`config.mk`:
```
export PLATFORM = asap7
export DESIGN_NAME = sweep_vec_gen
export DESIGN_NICKNAME = d
export VERILOG_FILES = /design/src/rtl/gate_check_pkg.sv /design/src/rtl/gate_sweep_checker_vec_gen.sv
export SDC_FILE = /design/constraint.sdc
export NUM_CORES = 1
export LEC_CHECK = 0
export BUFFER_PORTS_ARGS = -buffer_cell BUFx3_ASAP7_75t_R
export CAP_MARGIN = 20
export CELL_PAD_IN_SITES_DETAIL_PLACEMENT = 0
export CELL_PAD_IN_SITES_GLOBAL_PLACEMENT = 2
export CORE_AREA = 1 1 5.1 5.3
export CORNER = BC
export CTS_CLUSTER_SIZE = 8
export DETAILED_ROUTE_END_ITERATION = 6
export DIE_AREA = 0 0 6.1 6.3
export PLACE_DENSITY = 0.59
export SETUP_SLACK_MARGIN = 2.0
export SYNTH_ARGS = -nofsm -noshare
export SYNTH_HDL_FRONTEND = slang
export SYNTH_SLANG_ARGS = --single-unit
export TNS_END_PERCENT = 1
```
`constraint.sdc`:
```
# times in ps, capacitances in fF
create_clock -name clk -period 100 [get_ports clk]
set_input_delay 5 -clock clk [delete_from_list [all_inputs] [get_ports clk]]
set_output_delay 5 -clock clk [all_outputs]
set_load 2 [all_outputs]
```
`src/rtl/gate_check_pkg.sv`:
```
// Shared types and reference truth tables for the gate sweep checker.
// Truth-table bit i is the expected gate output when the input vector equals i.
package gate_check_pkg;

    typedef enum logic [1:0] {
        IDLE,
        SETTLE,
        CHECK,
        DONE
    } state_e;

    localparam logic [3:0] NAND2_TT = 4'b0111;
    localparam logic [3:0] AND2_TT  = 4'b1000;
    localparam logic [3:0] OR2_TT   = 4'b1110;
    localparam logic [3:0] XOR2_TT  = 4'b0110;

endpackage

```
`src/rtl/gate_sweep_checker_vec_gen.sv`:
```
// Vector and settle counters for the sweep: holds the vector driven to the gate
// and tells the controller when that vector has settled and when it is the last one.
module sweep_vec_gen
    import gate_check_pkg::*;
#(
    parameter int N_IN          = 2,
    parameter int SETTLE_CYCLES = 1
) (
    input  logic            clk,
    input  logic            rst_n,
    input  logic            clear_i,
    input  logic            advance_i,
    input  logic            count_i,
    output logic [N_IN-1:0] vec_o,
    output logic            settled_o,
    output logic            last_vec_o
);

    localparam int SW = (SETTLE_CYCLES > 1) ? $clog2(SETTLE_CYCLES) : 1;
    localparam logic [SW-1:0] SETTLE_LAST = SW'(SETTLE_CYCLES - 1);

    logic [N_IN-1:0] vec_q, vec_d;
    logic [SW-1:0]   settleCnt_q, settleCnt_d;

    // Advancing to a new vector restarts the settle count so every vector
    // gets the same hold time before it is checked.
    always_comb begin
        vec_d       = vec_q;
        settleCnt_d = settleCnt_q;
        if (clear_i) begin
            vec_d       = '0;
            settleCnt_d = '0;
        end else if (advance_i) begin
            vec_d       = vec_q + 1'b1;
            settleCnt_d = '0;
        end else if (count_i) begin
            settleCnt_d = settleCnt_q + 1'b1;
        end
    end

    always_ff @(posedge clk or negedge rst_n) begin
        if (!rst_n) begin
            vec_q       <= '0;
            settleCnt_q <= '0;
        end else begin
            vec_q       <= vec_d;
            settleCnt_q <= settleCnt_d;
        end
    end

    assign vec_o      = vec_q;
    assign settled_o  = (settleCnt_q == SETTLE_LAST);
    assign last_vec_o = &vec_q;

endmodule

```
`asap7_excerpts/config.mk`:
```
# From asap7/config.mk (excerpt)
# A value set with ?= is a default, which the design's own settings replace.
export DONT_USE_CELLS          = *x1p*_ASAP7* *xp*_ASAP7*
export DONT_USE_CELLS          += SDF* ICG*
export IO_PLACER_H             ?= M4
export IO_PLACER_V             ?= M5
export PLACE_DENSITY ?= 0.60
export MIN_ROUTING_LAYER       ?= M2
export MIN_CLK_ROUTING_LAYER   ?= M4
export MAX_ROUTING_LAYER       ?= M7
```
`asap7_excerpts/tech.lef`:
```
# From asap7/lef/asap7_tech_1x_201209.lef (excerpt)
LAYER M1
  TYPE ROUTING ;
  DIRECTION VERTICAL ;
  PITCH 0.036 ;
  WIDTH 0.018 ;
END M1
LAYER M2
  TYPE ROUTING ;
  DIRECTION HORIZONTAL ;
  WIDTH 0.018 ;
  PITCH 0.045 0.036 ;
END M2
LAYER M3
  TYPE ROUTING ;
  DIRECTION VERTICAL ;
  PITCH 0.036 ;
  WIDTH 0.018 ;
END M3
LAYER M4
  TYPE ROUTING ;
  DIRECTION HORIZONTAL ;
  PITCH 0.048 ;
  WIDTH 0.024 ;
END M4
LAYER M5
  TYPE ROUTING ;
  DIRECTION VERTICAL ;
  PITCH 0.048 ;
  WIDTH 0.024 ;
END M5
LAYER M6
  TYPE ROUTING ;
  DIRECTION HORIZONTAL ;
  PITCH 0.064 ;
  WIDTH 0.032 ;
END M6
LAYER M7
  TYPE ROUTING ;
  DIRECTION VERTICAL ;
  PITCH 0.064 ;
  WIDTH 0.032 ;
  TYPE ROUTING ;
  DIRECTION VERTICAL ;
END M7
# From asap7/lef/asap7sc7p5t_28_R_1x_220121a.lef (excerpt)
SITE asap7sc7p5t
  CLASS CORE ;
  SIZE 0.054 BY 0.270 ;
END asap7sc7p5t
```
`asap7_excerpts/setRC.tcl`:
```
# From asap7/setRC.tcl (excerpt)
# Resistance in kohm and capacitance in fF, per um of wire. Final timing uses extracted values instead.
set_layer_rc -layer M2 -resistance 4.62311E-02 -capacitance 1.84542E-01
set_layer_rc -layer M3 -resistance 3.63251E-02 -capacitance 1.53955E-01
set_layer_rc -layer M4 -resistance 2.03083E-02 -capacitance 1.89434E-01
set_layer_rc -layer M5 -resistance 1.93005E-02 -capacitance 1.71593E-01
set_layer_rc -layer M6 -resistance 1.18619E-02 -capacitance 1.76146E-01
set_layer_rc -layer M7 -resistance 1.25311E-02 -capacitance 1.47030E-01
set_wire_rc -signal -resistance 3.23151E-02 -capacitance 1.73323E-01
set_wire_rc -clock -resistance 5.13971E-02 -capacitance 1.44549E-01
```
`asap7_excerpts/cells.lib`:
```
/* Excerpt of the cell library that the flow read, with its values unchanged. Cells: for some kinds
   of gate, the type with the most instances after synthesis of the first run. It also covers part
   of the worst setup path after synthesis of the first run. Some of that path's arcs have their
   delay table, with only the index points near the path's slews and loads. Where several tables fit
   an arc's edges, the slowest sets its delay; tables that set no delay on this path are left out.
   All files have the units and conditions of the first. Other cells, attributes and tables are
   omitted. */
/* asap7/lib/NLDM/asap7sc7p5t_INVBUF_RVT_FF_nldm_220122.lib.gz */
library (asap7sc7p5t_INVBUF_RVT_FF_nldm_211120) {
  delay_model : table_lookup;
  capacitive_load_unit (1,ff);
  leakage_power_unit : "1pW";
  time_unit : "1ps";
  voltage_unit : "1V";
  nom_temperature : 0;
  nom_voltage : 0.77;
  operating_conditions (PVT_0P77V_0C) {
    process : 1;
    temperature : 0;
    voltage : 0.77;
  }
  lu_table_template (delay_template_7x7_x1) {
    variable_1 : input_net_transition;
    variable_2 : total_output_net_capacitance;
  }
  cell (INVx2_ASAP7_75t_R) {
    area : 0.05832;
    pin (Y) {
      direction : output;
      function : "!A";
      max_capacitance : 92.16;
      timing () {
        related_pin : "A";
        timing_sense : negative_unate;
        timing_type : combinational;
        cell_rise (delay_template_7x7_x1) {
          index_1 ("10, 20");
          index_2 ("1.44, 2.88, 5.76");
          values ( \
            "6.27745, 8.52927, 12.3304", \
            "8.25895, 11.2629, 15.8389" \
          );
        }
      }
    }
    pin (A) {
      direction : input;
      capacitance : 1.32045;
    }
  }
}
/* asap7/lib/NLDM/asap7sc7p5t_SIMPLE_RVT_FF_nldm_211120.lib.gz */
library (asap7sc7p5t_SIMPLE_RVT_FF_nldm_250407) {
  lu_table_template (delay_template_7x7) {
    variable_1 : input_net_transition;
    variable_2 : total_output_net_capacitance;
  }
  cell (NOR2x1_ASAP7_75t_R) {
    area : 0.08748;
    cell_leakage_power : 45.8729;
    leakage_power () {
      value : 45.8729;
    }
    pin (Y) {
      direction : output;
      function : "(!A * !B)";
      max_capacitance : 46.08;
    }
    pin (A) {
      direction : input;
      capacitance : 1.08944;
    }
    pin (B) {
      direction : input;
      capacitance : 1.10419;
    }
  }
  cell (OR3x1_ASAP7_75t_R) {
    area : 0.08748;
    cell_leakage_power : 72.8067;
    leakage_power () {
      value : 72.8067;
    }
    pin (Y) {
      direction : output;
      function : "(A) + (B) + (C)";
      max_capacitance : 46.08;
      timing () {
        related_pin : "C";
        timing_sense : positive_unate;
        timing_type : combinational;
        cell_fall (delay_template_7x7) {
          index_1 ("10, 20");
          index_2 ("0.72, 1.44, 2.88");
          values ( \
            "20.6325, 23.1986, 27.4568", \
            "22.3352, 24.8895, 29.1497" \
          );
        }
      }
    }
    pin (A) {
      direction : input;
      capacitance : 0.653695;
    }
    pin (B) {
      direction : input;
      capacitance : 0.613187;
    }
    pin (C) {
      direction : input;
      capacitance : 0.646268;
    }
  }
  cell (XOR2x1_ASAP7_75t_R) {
    area : 0.17496;
    pin (Y) {
      direction : output;
      function : "(A * !B) + (!A * B)";
      max_capacitance : 46.08;
      timing () {
        related_pin : "A";
        timing_sense : positive_unate;
        timing_type : combinational;
        when : "!B";
        cell_fall (delay_template_7x7) {
          index_1 ("10, 20, 40, 80");
          index_2 ("0.72, 1.44, 2.88");
          values ( \
            "17.2522, 18.6806, 21.0694", \
            "19.4802, 20.9008, 23.2876", \
            "22.9489, 24.433, 26.9139", \
            "28.2014, 29.7965, 32.4246" \
          );
        }
      }
    }
    pin (A) {
      direction : input;
      capacitance : 1.70045;
    }
    pin (B) {
      direction : input;
      capacitance : 1.69692;
    }
  }
}
/* asap7/lib/NLDM/asap7sc7p5t_SEQ_RVT_FF_nldm_220123.lib */
library (asap7sc7p5t_SEQ_RVT_FF_nldm_220123) {
  lu_table_template (delay_template_7x7) {
    variable_1 : input_net_transition;
    variable_2 : total_output_net_capacitance;
  }
  cell (DFFASRHQNx1_ASAP7_75t_R) {
    area : 0.37908;
    leakage_power () {
      value : 190.671;
    }
    pin (QN) {
      direction : output;
      function : "IQN";
      max_capacitance : 46.08;
      timing () {
        related_pin : "CLK";
        timing_sense : non_unate;
        timing_type : rising_edge;
        cell_fall (delay_template_7x7) {
          index_1 ("5, 10, 20");
          index_2 ("1.44, 2.88, 5.76, 11.52");
          values ( \
            "40.4407, 46.7566, 56.3899, 71.9257", \
            "41.9779, 48.2945, 57.9249, 73.4601", \
            "44.7739, 51.0991, 60.73, 76.2625" \
          );
        }
      }
    }
    pin (CLK) {
      direction : input;
      capacitance : 0.503152;
    }
    pin (D) {
      direction : input;
      capacitance : 0.623429;
    }
    pin (RESETN) {
      direction : input;
      capacitance : 0.802909;
    }
    pin (SETN) {
      direction : input;
      capacitance : 1.16446;
    }
    ff (IQN,IQNN) {
      clear : "!SETN";
      clocked_on : "CLK";
      next_state : "!D";
      preset : "!RESETN";
    }
  }
}
```
### Word level (Yosys, flattened, before mapping)

Cells that the tools add are included.

| word-level totals | value |
|---|---|
| register bits after elaboration | 3 |
| output and inout port bits | 4 |
| logic and storage cells | 13 |

| operators by class | value |
|---|---|
| add/subtract/negate cells | 2 |
| mux-type cells | 5 |
| bitwise gates (word level) | 1 |
| reduce and logical (&&, ||, !) cells | 3 |

Operators by type and width:

| kind | count |
|---|---|
| $mux 2 | 2 |
| $mux 1 | 3 |
| $reduce_bool 3->1 | 1 |
| $add 2x1->2 const B | 1 |
| $reduce_and 2->1 | 1 |
| $reduce_bool 2->1 | 1 |
| $add 1x1->1 const B | 1 |
| $not 1->1 | 1 |

### Logic depth before layout (Yosys ltp)

Gate-level depths: netlist of the first run.

| depth | value |
|---|---|
| word-level depth | 4 |
| depth in mapped cells | 3 |

### Worst setup path before layout of the first run

No wires, ideal clock.

| timing path | value |
|---|---|
| path kind | reg-to-reg |
| from | register settleCnt_q |
| to | register settleCnt_q |
| arrival | 97.4 ps |
| required time | 85.4 ps |
| slack | -11.9 ps |
| cell stages (with the launch flop) | 4 |
| buffers on the path | 0 |
| period minus slack after synthesis | 111.9 ps |
| cell sequence | DFFASRHQNx1 -> XOR2x1 -> OR3x1 -> INVx2 |

| between the ends | value |
|---|---|
| word-level cells in the longest chain between the ends | 4 |

RTL lines:

| element | RTL line | RTL |
|---|---|---|
| from (decl) | gate_sweep_checker_vec_gen.sv:23 | `logic [SW-1:0] settleCnt_q, settleCnt_d;` |
| from (signal assigned) | gate_sweep_checker_vec_gen.sv:47 | `settleCnt_q <= settleCnt_d;` |
| $add 1x1->1 | gate_sweep_checker_vec_gen.sv:37 | `settleCnt_d = settleCnt_q + 1'b1;` |
| $mux 1 | gate_sweep_checker_vec_gen.sv:36 | `end else if (count_i) begin` |
| $mux 1 | gate_sweep_checker_vec_gen.sv:33 | `end else if (advance_i) begin` |
| $mux 1 | gate_sweep_checker_vec_gen.sv:30 | `if (clear_i) begin` |

No other way between the ends. The select of a mux whose other input is x is not followed.
A chain may end at the register's enable or synchronous reset.

### Worst setup path after layout of the first run

| timing path | value |
|---|---|
| from | register vec_q[1] (netlist: vec_o[1]) |
| to | output last_vec_o |

| between the ends | value |
|---|---|
| word-level cells in the longest chain between the ends | 1 |

RTL lines:

| element | RTL line | RTL |
|---|---|---|
| from (decl) | gate_sweep_checker_vec_gen.sv:22 | `logic [N_IN-1:0] vec_q, vec_d;` |
| from (signal assigned) | gate_sweep_checker_vec_gen.sv:46 | `vec_q <= vec_d;` |
| $reduce_and 2->1 | gate_sweep_checker_vec_gen.sv:53 | `assign last_vec_o = &vec_q;` |
| to (decl) | gate_sweep_checker_vec_gen.sv:16 | `output logic last_vec_o` |

No other way between the ends.

### Cells and area after synthesis of the first run, for the excerpt's cell types

Instances and area:

| cell type | count | area of all instances (um^2) |
|---|---|---|
| DFFASRHQNx1 | 3 | 1.137 |
| NOR2x1 | 2 | 0.175 |
| OR3x1 | 2 | 0.175 |
| INVx2 | 2 | 0.117 |
| XOR2x1 | 1 | 0.175 |
| types not in the excerpt (6) | 6 | 0.539 |
| all cells | 16 | 2.318 |

### Worst setup path after synthesis of the first run, arc by arc

No wires, ideal clock.

| start of the path | value |
|---|---|
| path kind | reg-to-reg |
| clock arrival at the launching flip-flop | 0.0 ps |

Arcs:

| cell type | pins | edge in and out | input transition (ps) | fanout | output load (fF) | cell delay (ps) |
|---|---|---|---|---|---|---|
| DFFASRHQNx1 | CLK -> QN | rise -> fall | 0.0 | 2 | 3.69 | 47.9 |
| XOR2x1 | A -> Y | fall -> fall | 30.7 | 1 | 0.65 | 21.2 |
| OR3x1 | C -> Y | fall -> fall | 11.5 | 1 | 1.32 | 23.0 |
| INVx2 | A -> Y | fall -> rise | 11.5 | 1 | 0.62 | 5.2 |

| at the end point | value |
|---|---|
| arrival | 97.4 ps |
| required time | 85.4 ps |
| slack | -11.9 ps |

==> results of run 1 <==
## worst max path at each step
stage,startpoint,endpoint,slack (ps)
global route,vec_o[1]$_DFFE_PN0P_,last_vec_o,-24
detailed placement,settleCnt_q$_DFFE_PN0P_,settleCnt_q$_DFFE_PN0P_,-7
floorplan,settleCnt_q$_DFFE_PN0P_,settleCnt_q$_DFFE_PN0P_,-12
CTS,vec_o[1]$_DFFE_PN0P_,last_vec_o,-22
finish,vec_o[1]$_DFFE_PN0P_,last_vec_o,-21
global placement,settleCnt_q$_DFFE_PN0P_,settleCnt_q$_DFFE_PN0P_,-7
## routing by layer
layer	global-route usage [%]	vias to the layer above
M5	1.415	0
M4	1.720	5
M7	0	-
M3	2.766	15
M2	2.664	108
M1	-	92
M6	0	0
## flip-flops by register name, summed over array words and instances (netlist names)
register,flops
settleCnt_q,1
vec_o,2
## per-stage QoR
step / utilization (%) / TNS, ps / hold slack (ps)
global route: 32.00 / -79.46 / 2.607
floorplan: - / -15.06 / -11.90
finish: 32.00 / -66.38 / 2.338
CTS: 31.11 / -53.63 / 1.780
detailed placement: 25.87 / -9.469 / -1.838
global placement: 25.87 / -8.790 / -1.958
## what timing repair did
item	in CTS	in global routing
gates cloned	0	0
hold buffers	7	0
resized for setup	1	1
pin swaps	1	1
setup buffers	0	1
setup endpoints to repair	6	6
endpoints found under the hold margin	6	0
## logic make-up (layout without fill, tap and decap cells)
kind of cell	after synthesis	in the layout	share of synthesized area, %
buf+inv	4	27	10.69
xor+xnor	2	2	14.47
simple gates	4	4	15.09
compound gates	2	2	8.805
flops	3	3	49.06
other cells	1	3	1.887
## final cells by class
| class | instances | area share (%) |
|---|---|---|
| timing repair buffer | 19 | 31.94 |
| sequential | 3 | 21.67 |
| multi-input combinational | 8 | 16.94 |
| tap | 30 | 16.67 |
| clock buffer | 4 | 5.556 |
| inverter | 4 | 4.722 |
| tie | 3 | 2.500 |
## power by group through the flow
stage                     Clock [mW]  Sequential [mW]  Combinational (mW)
after floorplan                    0           0.0402              0.0164
after global placement             0           0.0398              0.0366
after detailed placement           0           0.0398              0.0368
after CTS                     0.0764           0.0393              0.0442
after global routing          0.0787           0.0392              0.0493
final                         0.0745           0.0389              0.0478
## placed cells by master, fill, tap and decap left out
cell type    netlist  layout
BUFx2              0      11
BUFx6f             0       2
BUFx3              0      10
OR3x1              2       2
INVx2              2       2
XOR2x1             1       1
NOR2x1             2       2
AOI21x1            1       1
TIEHIx1            1       3
INVx1              1       1
INVx4              1       1
DFFASRHQNx1        3       3
XOR2x2             1       1
AO21x1             1       1
## critical path, stage by stage, from the launching register on
cell and delay, ps:
DFFASRHQNx1 51, BUFx3 20, NOR2x1 6, BUFx3 13
==> out/metrics.yaml, run 1 <==
clock_network:
  cts-root-buf: "BUFx2"
  clk_path_buf_depth: 2
  insertion_delay_ps: 25
  cts_tree: "built"
  htree_levels: 1
  cts.clk_slew.worst_paths_ps: 7
  cts_sinks: 3
  numCtsBuffers: 3
setup_path:
  crit_fanout: 3
  reg2reg_from: "vec_o[0]$_DFFE_PN0P_"
  timing.reg2reg.setup_slack_ps: -9
  critPathArrivalTime_ps: 116
  critPathRequiredTime_ps: 95
  critPathCaptureType: "output port"
  critPathKind: "register to output port"
  worstSetupStartpointType: "register"
  r2r-end: "vec_o[1]$_DFFE_PN0P_"
  reg2regPathDepth: 4
timing:
  max_slew_margin_pct: 88.87
  max_freq_ghz: 8.259
  finClkSkew_ps: 0.02251
  worst_slack_ps: -21.07
  worstMarginPinSlew_ps: 35.61
  rsz0062_at_grt: "yes"
  post-route-min-period_ps: 121.1
  slew_viol_final: 0
  hold_viol: 0
  fin_crit_sh_pct: 121.1
  setup_viol: 5
routing:
  drtPass1Iterations: 1
  via_count: 220
  drc: 0
  wl_per_cell_um: 0.7042
  m3_length_um: 20
  ant_nets: 0
  wirelength_um: 50
  wl_m2_um: 18
  viasPerCell: 3.099
  routed.top_layer: "M5"
  dr.first_iter.drc_count: 0
  wl_m4_um: 8
synth:
  synth_top_area_share_pct: 49.06
  synth.distinct_cells: 11
  ys_seq_elements: 3
  syn_inst: 16
  synth_area_leaders: "DFFASRHQNx1 (49%), NOR2x1 (7.5%), OR3x1 (7.5%)"
  synth.most_common_cell: "DFFASRHQNx1"
  yosysWarnings: 1
  yosysTopAreaCell: "DFFASRHQNx1"
  ys_seq_area_share_pct: 49.06
  async_flop_share_pct: 100.0
  synth_common_cells: "DFFASRHQNx1 (3), INVx2 (2), NOR2x1 (2), OR3x1 (2)"
  synth-main-ff-cell: "DFFASRHQNx1"
  netlist_area_um2: 2.318
  syn_avg_cell_area_um2: 0.1449
status:
  status: "finished with violations"
  violations: "setup timing"
placed_design:
  numPortBuffers: 8
  dp_hpwl_um: 41.90
  dpl_cell_area_um2: 4.243
  dp_cells: 59
  pre_cts_ws_ps: -7.206
  gp_congestion: 0.4573
final_layout:
  multi_input_area_um2: 0.8894
  fin_nets: 47
  fillers: 86
  antenna_cells: 0
  regArea_um2: 1.137
  area_growth_pct: 126.4
  drive_above_1_share_pct: 65.85
  final_cells: 71
  finalInstanceArea_um2: 5.249
min_path:
  holdPathEnd: "settleCnt_q$_DFFE_PN0P_"
  holdCritStartpoint: "count_i"
  hold_class: "input port to register"
  hold_depth: 4
power:
  power.density_nw_per_um2: 30730
  power_switching_uw: 44.32
  pwr-share-seq_pct: 24.1
  p_sw_share_pct: 27.48
  p_int_uw: 117.0
  p_leak_nw: 2.770
  comb_power_share_pct: 29.6
  ir_drop_v: 0.004298
  p_total_uw: 161.3
  clkPwrFrac_pct: 46.2
global_routing:
  grt_usage_pct: 1.693
  grt_pass1_vias: 211
  grt_max_degree: 5
  gr-total-overflow: 0
  grt_pass1_wl_um: 75
floorplanning:
  die_area_um2: 38.43
  fp.dieW_um: 6.100
  ios: 9
  coreArea_um2: 16.40
  die_y_um: 6.300
  rows: 15
  start_util_pct: 14.13
flow_run:
  drv_cap: 0
Power figures use the tool's default switching activity.
==> run 2: changes to the inputs <==
- clock period: 100 -> 110 ps (I/O delays scaled with it)
==> run 2 against run 1 <==
Compared with the run above: the flow still finishes with violations (setup timing); via count fell by 7.7%; non-clock buffer count is 5 lower; die area did not move; power is 15% lower; largest cell class unchanged; utilization decreased by 2.9 points; largest power group unchanged.
==> out/metrics.yaml, run 2 (synthesized netlist as in run 1, its figures left out) <==
timing:
  timing.setup.tns_ps: -0.8560  # +65.53 ps
  whs_ps: 1.053  # -1.285 ps
  worstMarginPinSlew_ps: 38.65  # +3.043 ps
  max_slew_margin_pct: 87.92  # -0.95 points
  finClkSkew_ps: 0.02055  # -0.001962 ps
  setup_viol: 1  # -4
  hold_viol: 0  # unchanged
  rsz0062_at_grt: "yes"
  slew_viol_final: 0  # unchanged
  max_freq_ghz: 9.021
  worst_slack_ps: -0.8560  # +20.22 ps
  post-route-min-period_ps: 110.9
  fin_crit_sh_pct: 100.8
final_layout:
  area_growth_pct: 105.7
  drive_above_1_share_pct: 61.11  # -4.7 points
  antenna_cells: 0  # unchanged
  final_util_pct: 29.07  # -2.9 points
  final_cells: 66  # -7.0%
  largest_register_ff_count: 2  # unchanged
  mostFrequentLayoutCells: "BUFx2 (10), BUFx3 (7), DFFASRHQNx1 (3), TIEHIx1 (3)"
  fin_nets: 42  # -11%
  final_common_cell: "BUFx2"
  finalInstanceArea_um2: 4.768  # -9.2%
  fillers: 89  # +3.5%
placed_design:
  dp_cells: 56  # -5.1%
  pre_cts_ws_ps: 2.298  # +9.504 ps
  numPortBuffers: 8  # unchanged
  dpl_cell_area_um2: 3.980  # -6.2%
  gp_congestion: 0.4573  # unchanged
  dp_hpwl_um: 38.90  # -7.2%
floorplanning:
  ios: 9  # unchanged
  start_util_pct: 14.13  # unchanged
  fp.dieW_um: 6.100  # unchanged
  coreArea_um2: 16.40  # unchanged
  die_y_um: 6.300  # unchanged
  die_area_um2: 38.43  # unchanged
  rows: 15  # unchanged
setup_path:
  reg2regPathDepth: 3  # -1
  critPathCaptureType: "output port"
  r2r-end: "settleCnt_q$_DFFE_PN0P_"
  critPathRequiredTime_ps: 105  # +9 ps
  timing.reg2reg.setup_slack_ps: 3  # +11 ps
  reg2reg_from: "settleCnt_q$_DFFE_PN0P_"
  worstSetupStartpointType: "register"
  critPathKind: "register to output port"
  critPathArrivalTime_ps: 105  # -11 ps
  crit_fanout: 4  # +1
min_path:
  hold_depth: 3  # -1
  holdCritStartpoint: "clear_i"
  holdPathEnd: "vec_o[0]$_DFFE_PN0P_"
  hold_class: "input port to register"
routing:
  ant_nets: 0  # unchanged
  viasPerCell: 3.076  # -0.74%
  wirelength_um: 46  # -8.0%
  wl_per_cell_um: 0.6970  # -1.0%
  wl_m2_um: 16  # -11%
  m3_length_um: 17  # -15%
  wl_m4_um: 7  # -13%
  drc: 0  # unchanged
  via_count: 203  # -7.7%
  drtPass1Iterations: 1  # unchanged
  dr.first_iter.drc_count: 0  # unchanged
clock_network:
  cts_tree: "built"
  insertion_delay_ps: 25  # about the same
  cts_sinks: 3  # unchanged
  cts_setup_buffers: 0  # unchanged
  numCtsBuffers: 3  # unchanged
  cts.clk_slew.worst_paths_ps: 7  # about the same
  cts-root-buf: "BUFx2"
  clk_path_buf_depth: 2  # unchanged
  htree_levels: 1  # unchanged
global_routing:
  grt_pass1_wl_um: 77  # +2.7%
  grt_pass1_vias: 215  # +1.9%
  gr-total-overflow: 0  # unchanged
  grt_max_degree: 5  # unchanged
  grt_usage_pct: 1.790  # +0.097 points
power:
  power.density_nw_per_um2: 28790  # -6.3%
  ir_drop_v: 0.003297  # -23%
  p_total_uw: 137.2  # -15%
  p_leak_nw: 2.233  # -19%
status:
  violations: "setup timing"
  status: "finished with violations"
flow_run:
  drv_cap: 0  # unchanged
run 2: area by class of cell:
class	count	area, um2	share of cell area [%]
multi-input cells	8	0.8894	18.65
tie cells	3	0.1312	2.752
flip-flops and latches	3	1.137	23.85
repair buffers	14	1.196	25.08
well taps	30	0.8748	18.35
clock buffers	4	0.2916	6.116
inverters	4	0.2479	5.199
run 2: worst max-delay path by stage:
stage                               to               startpoint  slack [ps]  depth (start not counted)
2_1_floorplan  settleCnt_q$_DFFE_PN0P_  settleCnt_q$_DFFE_PN0P_          -2                          3
3_3_place_gp   settleCnt_q$_DFFE_PN0P_  settleCnt_q$_DFFE_PN0P_           2                          3
3_5_place_dp   settleCnt_q$_DFFE_PN0P_  settleCnt_q$_DFFE_PN0P_           2                          3
4_1_cts                     last_vec_o     vec_o[0]$_DFFE_PN0P_          -2                          2
5_1_grt                     last_vec_o     vec_o[0]$_DFFE_PN0P_          -4                          2
6_report                    last_vec_o     vec_o[0]$_DFFE_PN0P_        -0.9                          2
run 2: critical path, stage by stage (launching register included):
cell         delay, ps
DFFASRHQNx1         51
NOR2x1              13
BUFx3               16
run 2: where the power goes:
part | internal [mW] | switching [mW]
logic | 0.0202 | 0.0134
clock network | 0.0474 | 0.0202
registers | 0.0315 | 0.00461
total | 0.0991 | 0.0382
run 2: what timing repair did:
| action | in CTS | in global routing |
|---|---|---|
| hold buffers | 6 | 0 |
| resized for setup | 0 | 2 |
| pin swaps | 1 | 0 |
| endpoints found under the hold margin | 6 | 0 |
| endpoints found under the setup margin | 3 | 4 |
run 2: metal layers:
metal  up-vias  global-route usage, %  share of wire [%]
M1          81                      -                  -
M2         102                  3.491                 35
M3          12                  2.197                 37
M4           8                  1.376                 15
M5           0                  2.176                8.7
M6           0                      0                  0
M7           -                      0                  0
==> run 3: changes to the inputs <==
- ABC_AREA: default -> 1
- CORE_AREA: 1 1 5.1 5.3 -> 2.5 2.5 6.6 6.8
- DIE_AREA: 0 0 6.1 6.3 -> 0 0 9.1 9.3
- PLACE_DENSITY: 0.59 -> 0.64
==> run 3 against run 2 <==
Compared with the run above: clock skew is essentially flat; worst hold slack better by 5.7 ps; utilization increased by 4.4 points; synthesized cell count increased by 38%; sequential power down 6.9%; the run still ends with setup timing unresolved; global-route usage is 0.69 points lower; area after synthesis grew 18%; first-iteration DRC count is 5 higher.
==> out/metrics.yaml, run 3 <==
final_layout:
  final_util_pct: 33.42  # +4.4 points
  final_common_cell: "BUFx2"
  drive_above_1_share_pct: 56.82  # -4.3 points
  mostFrequentLayoutCells: "BUFx2 (10), BUFx3 (7), INVx1 (5), NAND2x1 (5)"
  final_cells: 74  # +12%
  area_growth_pct: 100.0
  antenna_cells: 0  # unchanged
  finalInstanceArea_um2: 5.482  # +15%
  largest_register_ff_count: 2  # unchanged
  fin_nets: 50  # +19%
placed_design:
  pre_cts_ws_ps: 6.100  # +3.802 ps
  dp_cells: 63  # +13%
  dp_hpwl_um: 57.40  # +48%
  dpl_cell_area_um2: 4.549  # +14%
  gp_congestion: 0.4318  # -5.6%
  numPortBuffers: 8  # unchanged
global_routing:
  grt_max_degree: 5  # unchanged
  grt_pass1_vias: 251  # +17%
  grt_usage_pct: 1.098  # -0.69 points
  grt_pass1_wl_um: 107  # +39%
  gr-total-overflow: 0  # unchanged
setup_path:
  path_common_cell: "BUFx6f"
  crit_fanout: 4  # unchanged
  reg2regPathDepth: 4  # +1
  r2r-end: "vec_o[1]$_DFFE_PN0P_"
  slowest_stage: "DFFASRHQNx1"
  cp_slowest_stage_delay_ps: 41  # -10 ps
  critPathArrivalTime_ps: 108  # +3 ps
  critPathCaptureType: "output port"
  critPathKind: "register to output port"
  timing.reg2reg.setup_slack_ps: 2  # about the same
  worstSetupStartpointType: "register"
  critPathRequiredTime_ps: 105  # about the same
  reg2reg_from: "vec_o[1]$_DFFE_PN0P_"
  cp_cell_sequence: "BUFx6f -> NOR2x2 -> BUFx6f"
power:
  power.density_nw_per_um2: 25640  # -11%
  ir_drop_v: 0.004557  # +38%
  p_leak_nw: 2.908  # +30%
synth:
  synth.distinct_cells: 11  # unchanged
  synth_top_area_share_pct: 41.49  # -7.6 points
  ys_seq_area_share_pct: 41.49  # -7.6 points
  synth-main-ff-cell: "DFFASRHQNx1"
  syn_avg_cell_area_um2: 0.1246  # -14%
  syn_inst: 22  # +6
  synth_area_leaders: "DFFASRHQNx1 (41%), NAND2x1 (16%), NOR2x2 (11%)"
  yosysTopAreaCell: "DFFASRHQNx1"
  synth_common_cells: "INVx1 (5), NAND2x1 (5), DFFASRHQNx1 (3)"
  ys_seq_elements: 3  # unchanged
  netlist_area_um2: 2.741  # +18%
  async_flop_share_pct: 100.0  # unchanged
  yosysWarnings: 1  # unchanged
floorplanning:
  start_util_pct: 16.71  # +2.6 points
  die_y_um: 9.300  # +48%
  coreArea_um2: 16.40  # unchanged
  fp.dieW_um: 9.100  # +49%
  ios: 9  # unchanged
  rows: 15  # unchanged
  die_area_um2: 84.63  # +120%
status:
  status: "finished with violations"
  violations: "setup timing"
timing:
  finClkSkew_ps: 0.01406  # -0.006488 ps
  worst_slack_ps: -3.367  # -2.511 ps
  setup_viol: 1  # unchanged
  max_slew_margin_pct: 89.44  # +1.5 points
  rsz0062_at_grt: "yes"
  hold_viol: 0  # unchanged
  slew_viol_final: 0  # unchanged
  whs_ps: 6.733  # +5.680 ps
  fin_crit_sh_pct: 103.1  # +2.3 points
  post-route-min-period_ps: 113.4  # +2.511 ps
  max_freq_ghz: 8.821  # -2.2%
  worstMarginPinSlew_ps: 33.78  # -4.867 ps
clock_network:
  htree_levels: 1  # unchanged
  cts-root-buf: "BUFx2"
  clk_path_buf_depth: 2  # unchanged
  cts.clk_slew.worst_paths_ps: 7  # about the same
  cts_tree: "built"
  insertion_delay_ps: 25  # about the same
  cts_sinks: 3  # unchanged
  numCtsBuffers: 3  # unchanged
routing:
  drc: 0  # unchanged
  dr.first_iter.drc_count: 5  # +5
  drtPass1Iterations: 2  # +1
  wirelength_um: 63  # +37%
  ant_nets: 0  # unchanged
  via_count: 225  # +11%
  viasPerCell: 3.041  # -1.1%
  wl_per_cell_um: 0.8514  # +22%
min_path:
  hold_class: "input port to asynchronous set/reset pin"
flow_run:
  drv_cap: 0  # unchanged
## run 3: cell count changes after synthesis, sizes merged
cell / before / now
AND2: 0 / 1
AND3: 0 / 2
AO21: 1 / 0
AOI21: 1 / 0
INV: 4 / 6
NAND2: 0 / 5
NOR2: 2 / 3
OAI21: 0 / 1
OR3: 2 / 0
XOR2: 2 / 0
## run 3: worst max path at each step
stage	start	endpoint	slack, ps	depth (start not counted)
final	vec_o[0]$_DFFE_PN0P_	last_vec_o	-3	3
after floorplan	vec_o[0]$_DFFE_PN0P_	vec_o[1]$_DFFE_PN0P_	-0.5	3
after CTS	vec_o[0]$_DFFE_PN0P_	last_vec_o	-5	3
after global placement	vec_o[0]$_DFFE_PN0P_	vec_o[0]$_DFFE_PN0P_	6	4
after global routing	vec_o[0]$_DFFE_PN0P_	last_vec_o	-7	3
after detailed placement	vec_o[1]$_DFFE_PN0P_	vec_o[1]$_DFFE_PN0P_	6	3
## run 3: critical path: cells and delay by family, from the launching register on
kind | cells | cell delay (ps)
flip-flops | 1 | 41
buffers and inverters | 2 | 32
AND/OR/NAND/NOR | 1 | 9
## run 3: cell type report
cell class | count | area (um2)
tie cells | 3 | 0.1312
clock buffers | 4 | 0.2916
repair buffers | 16 | 1.487
multi-input cells | 12 | 1.268
inverters | 6 | 0.2916
well taps | 30 | 0.8748
fillers | 90 | 10.92
flip-flops and latches | 3 | 1.137
## run 3: cell families after synthesis
logic type	share of synthesized area (%)
AND/OR/NAND/NOR	42.02
buffers and inverters	10.64
other	1.596
flip-flops	41.49
AO/OA/AOI/OAI	4.255
## run 3: layer usage
| metal | up-vias | global-route usage [%] | wire length (um) |
|---|---|---|---|
| M6 | 0 | 0 | 0 |
| M5 | 0 | 1.338 | 8 |
| M7 | - | 0 | 0 |
| M4 | 8 | 0.2481 | 3 |
| M3 | 12 | 2.145 | 32 |
| M1 | 102 | - | - |
| M2 | 103 | 1.659 | 19 |
## run 3: stage by stage
stage / setup TNS (ps) / power [mW]
finish: -3.367 / 0.1406
detailed placement: 0 / 0.06594
global placement: 0 / 0.06571
CTS: -5.290 / 0.1417
global route: -12.11 / 0.1455
floorplan: -0.8941 / 0.05023
## run 3: power by group
part	switching (mW)	total, mW	internal, mW	leakage (nW)
combinational	0.0178	0.0393	0.0215	2.41
clock	0.0203	0.0677	0.0474	0.174
sequential	0.00262	0.0336	0.0310	0.322
## run 3: what timing repair did
action / in CTS / in global routing
endpoints found under the hold margin: 5 / 0
setup buffers: 1 / 0
gates resized for setup: 2 / 1
setup endpoints to repair: 3 / 4
pin swaps: 2 / 2
hold buffers: 6 / 0
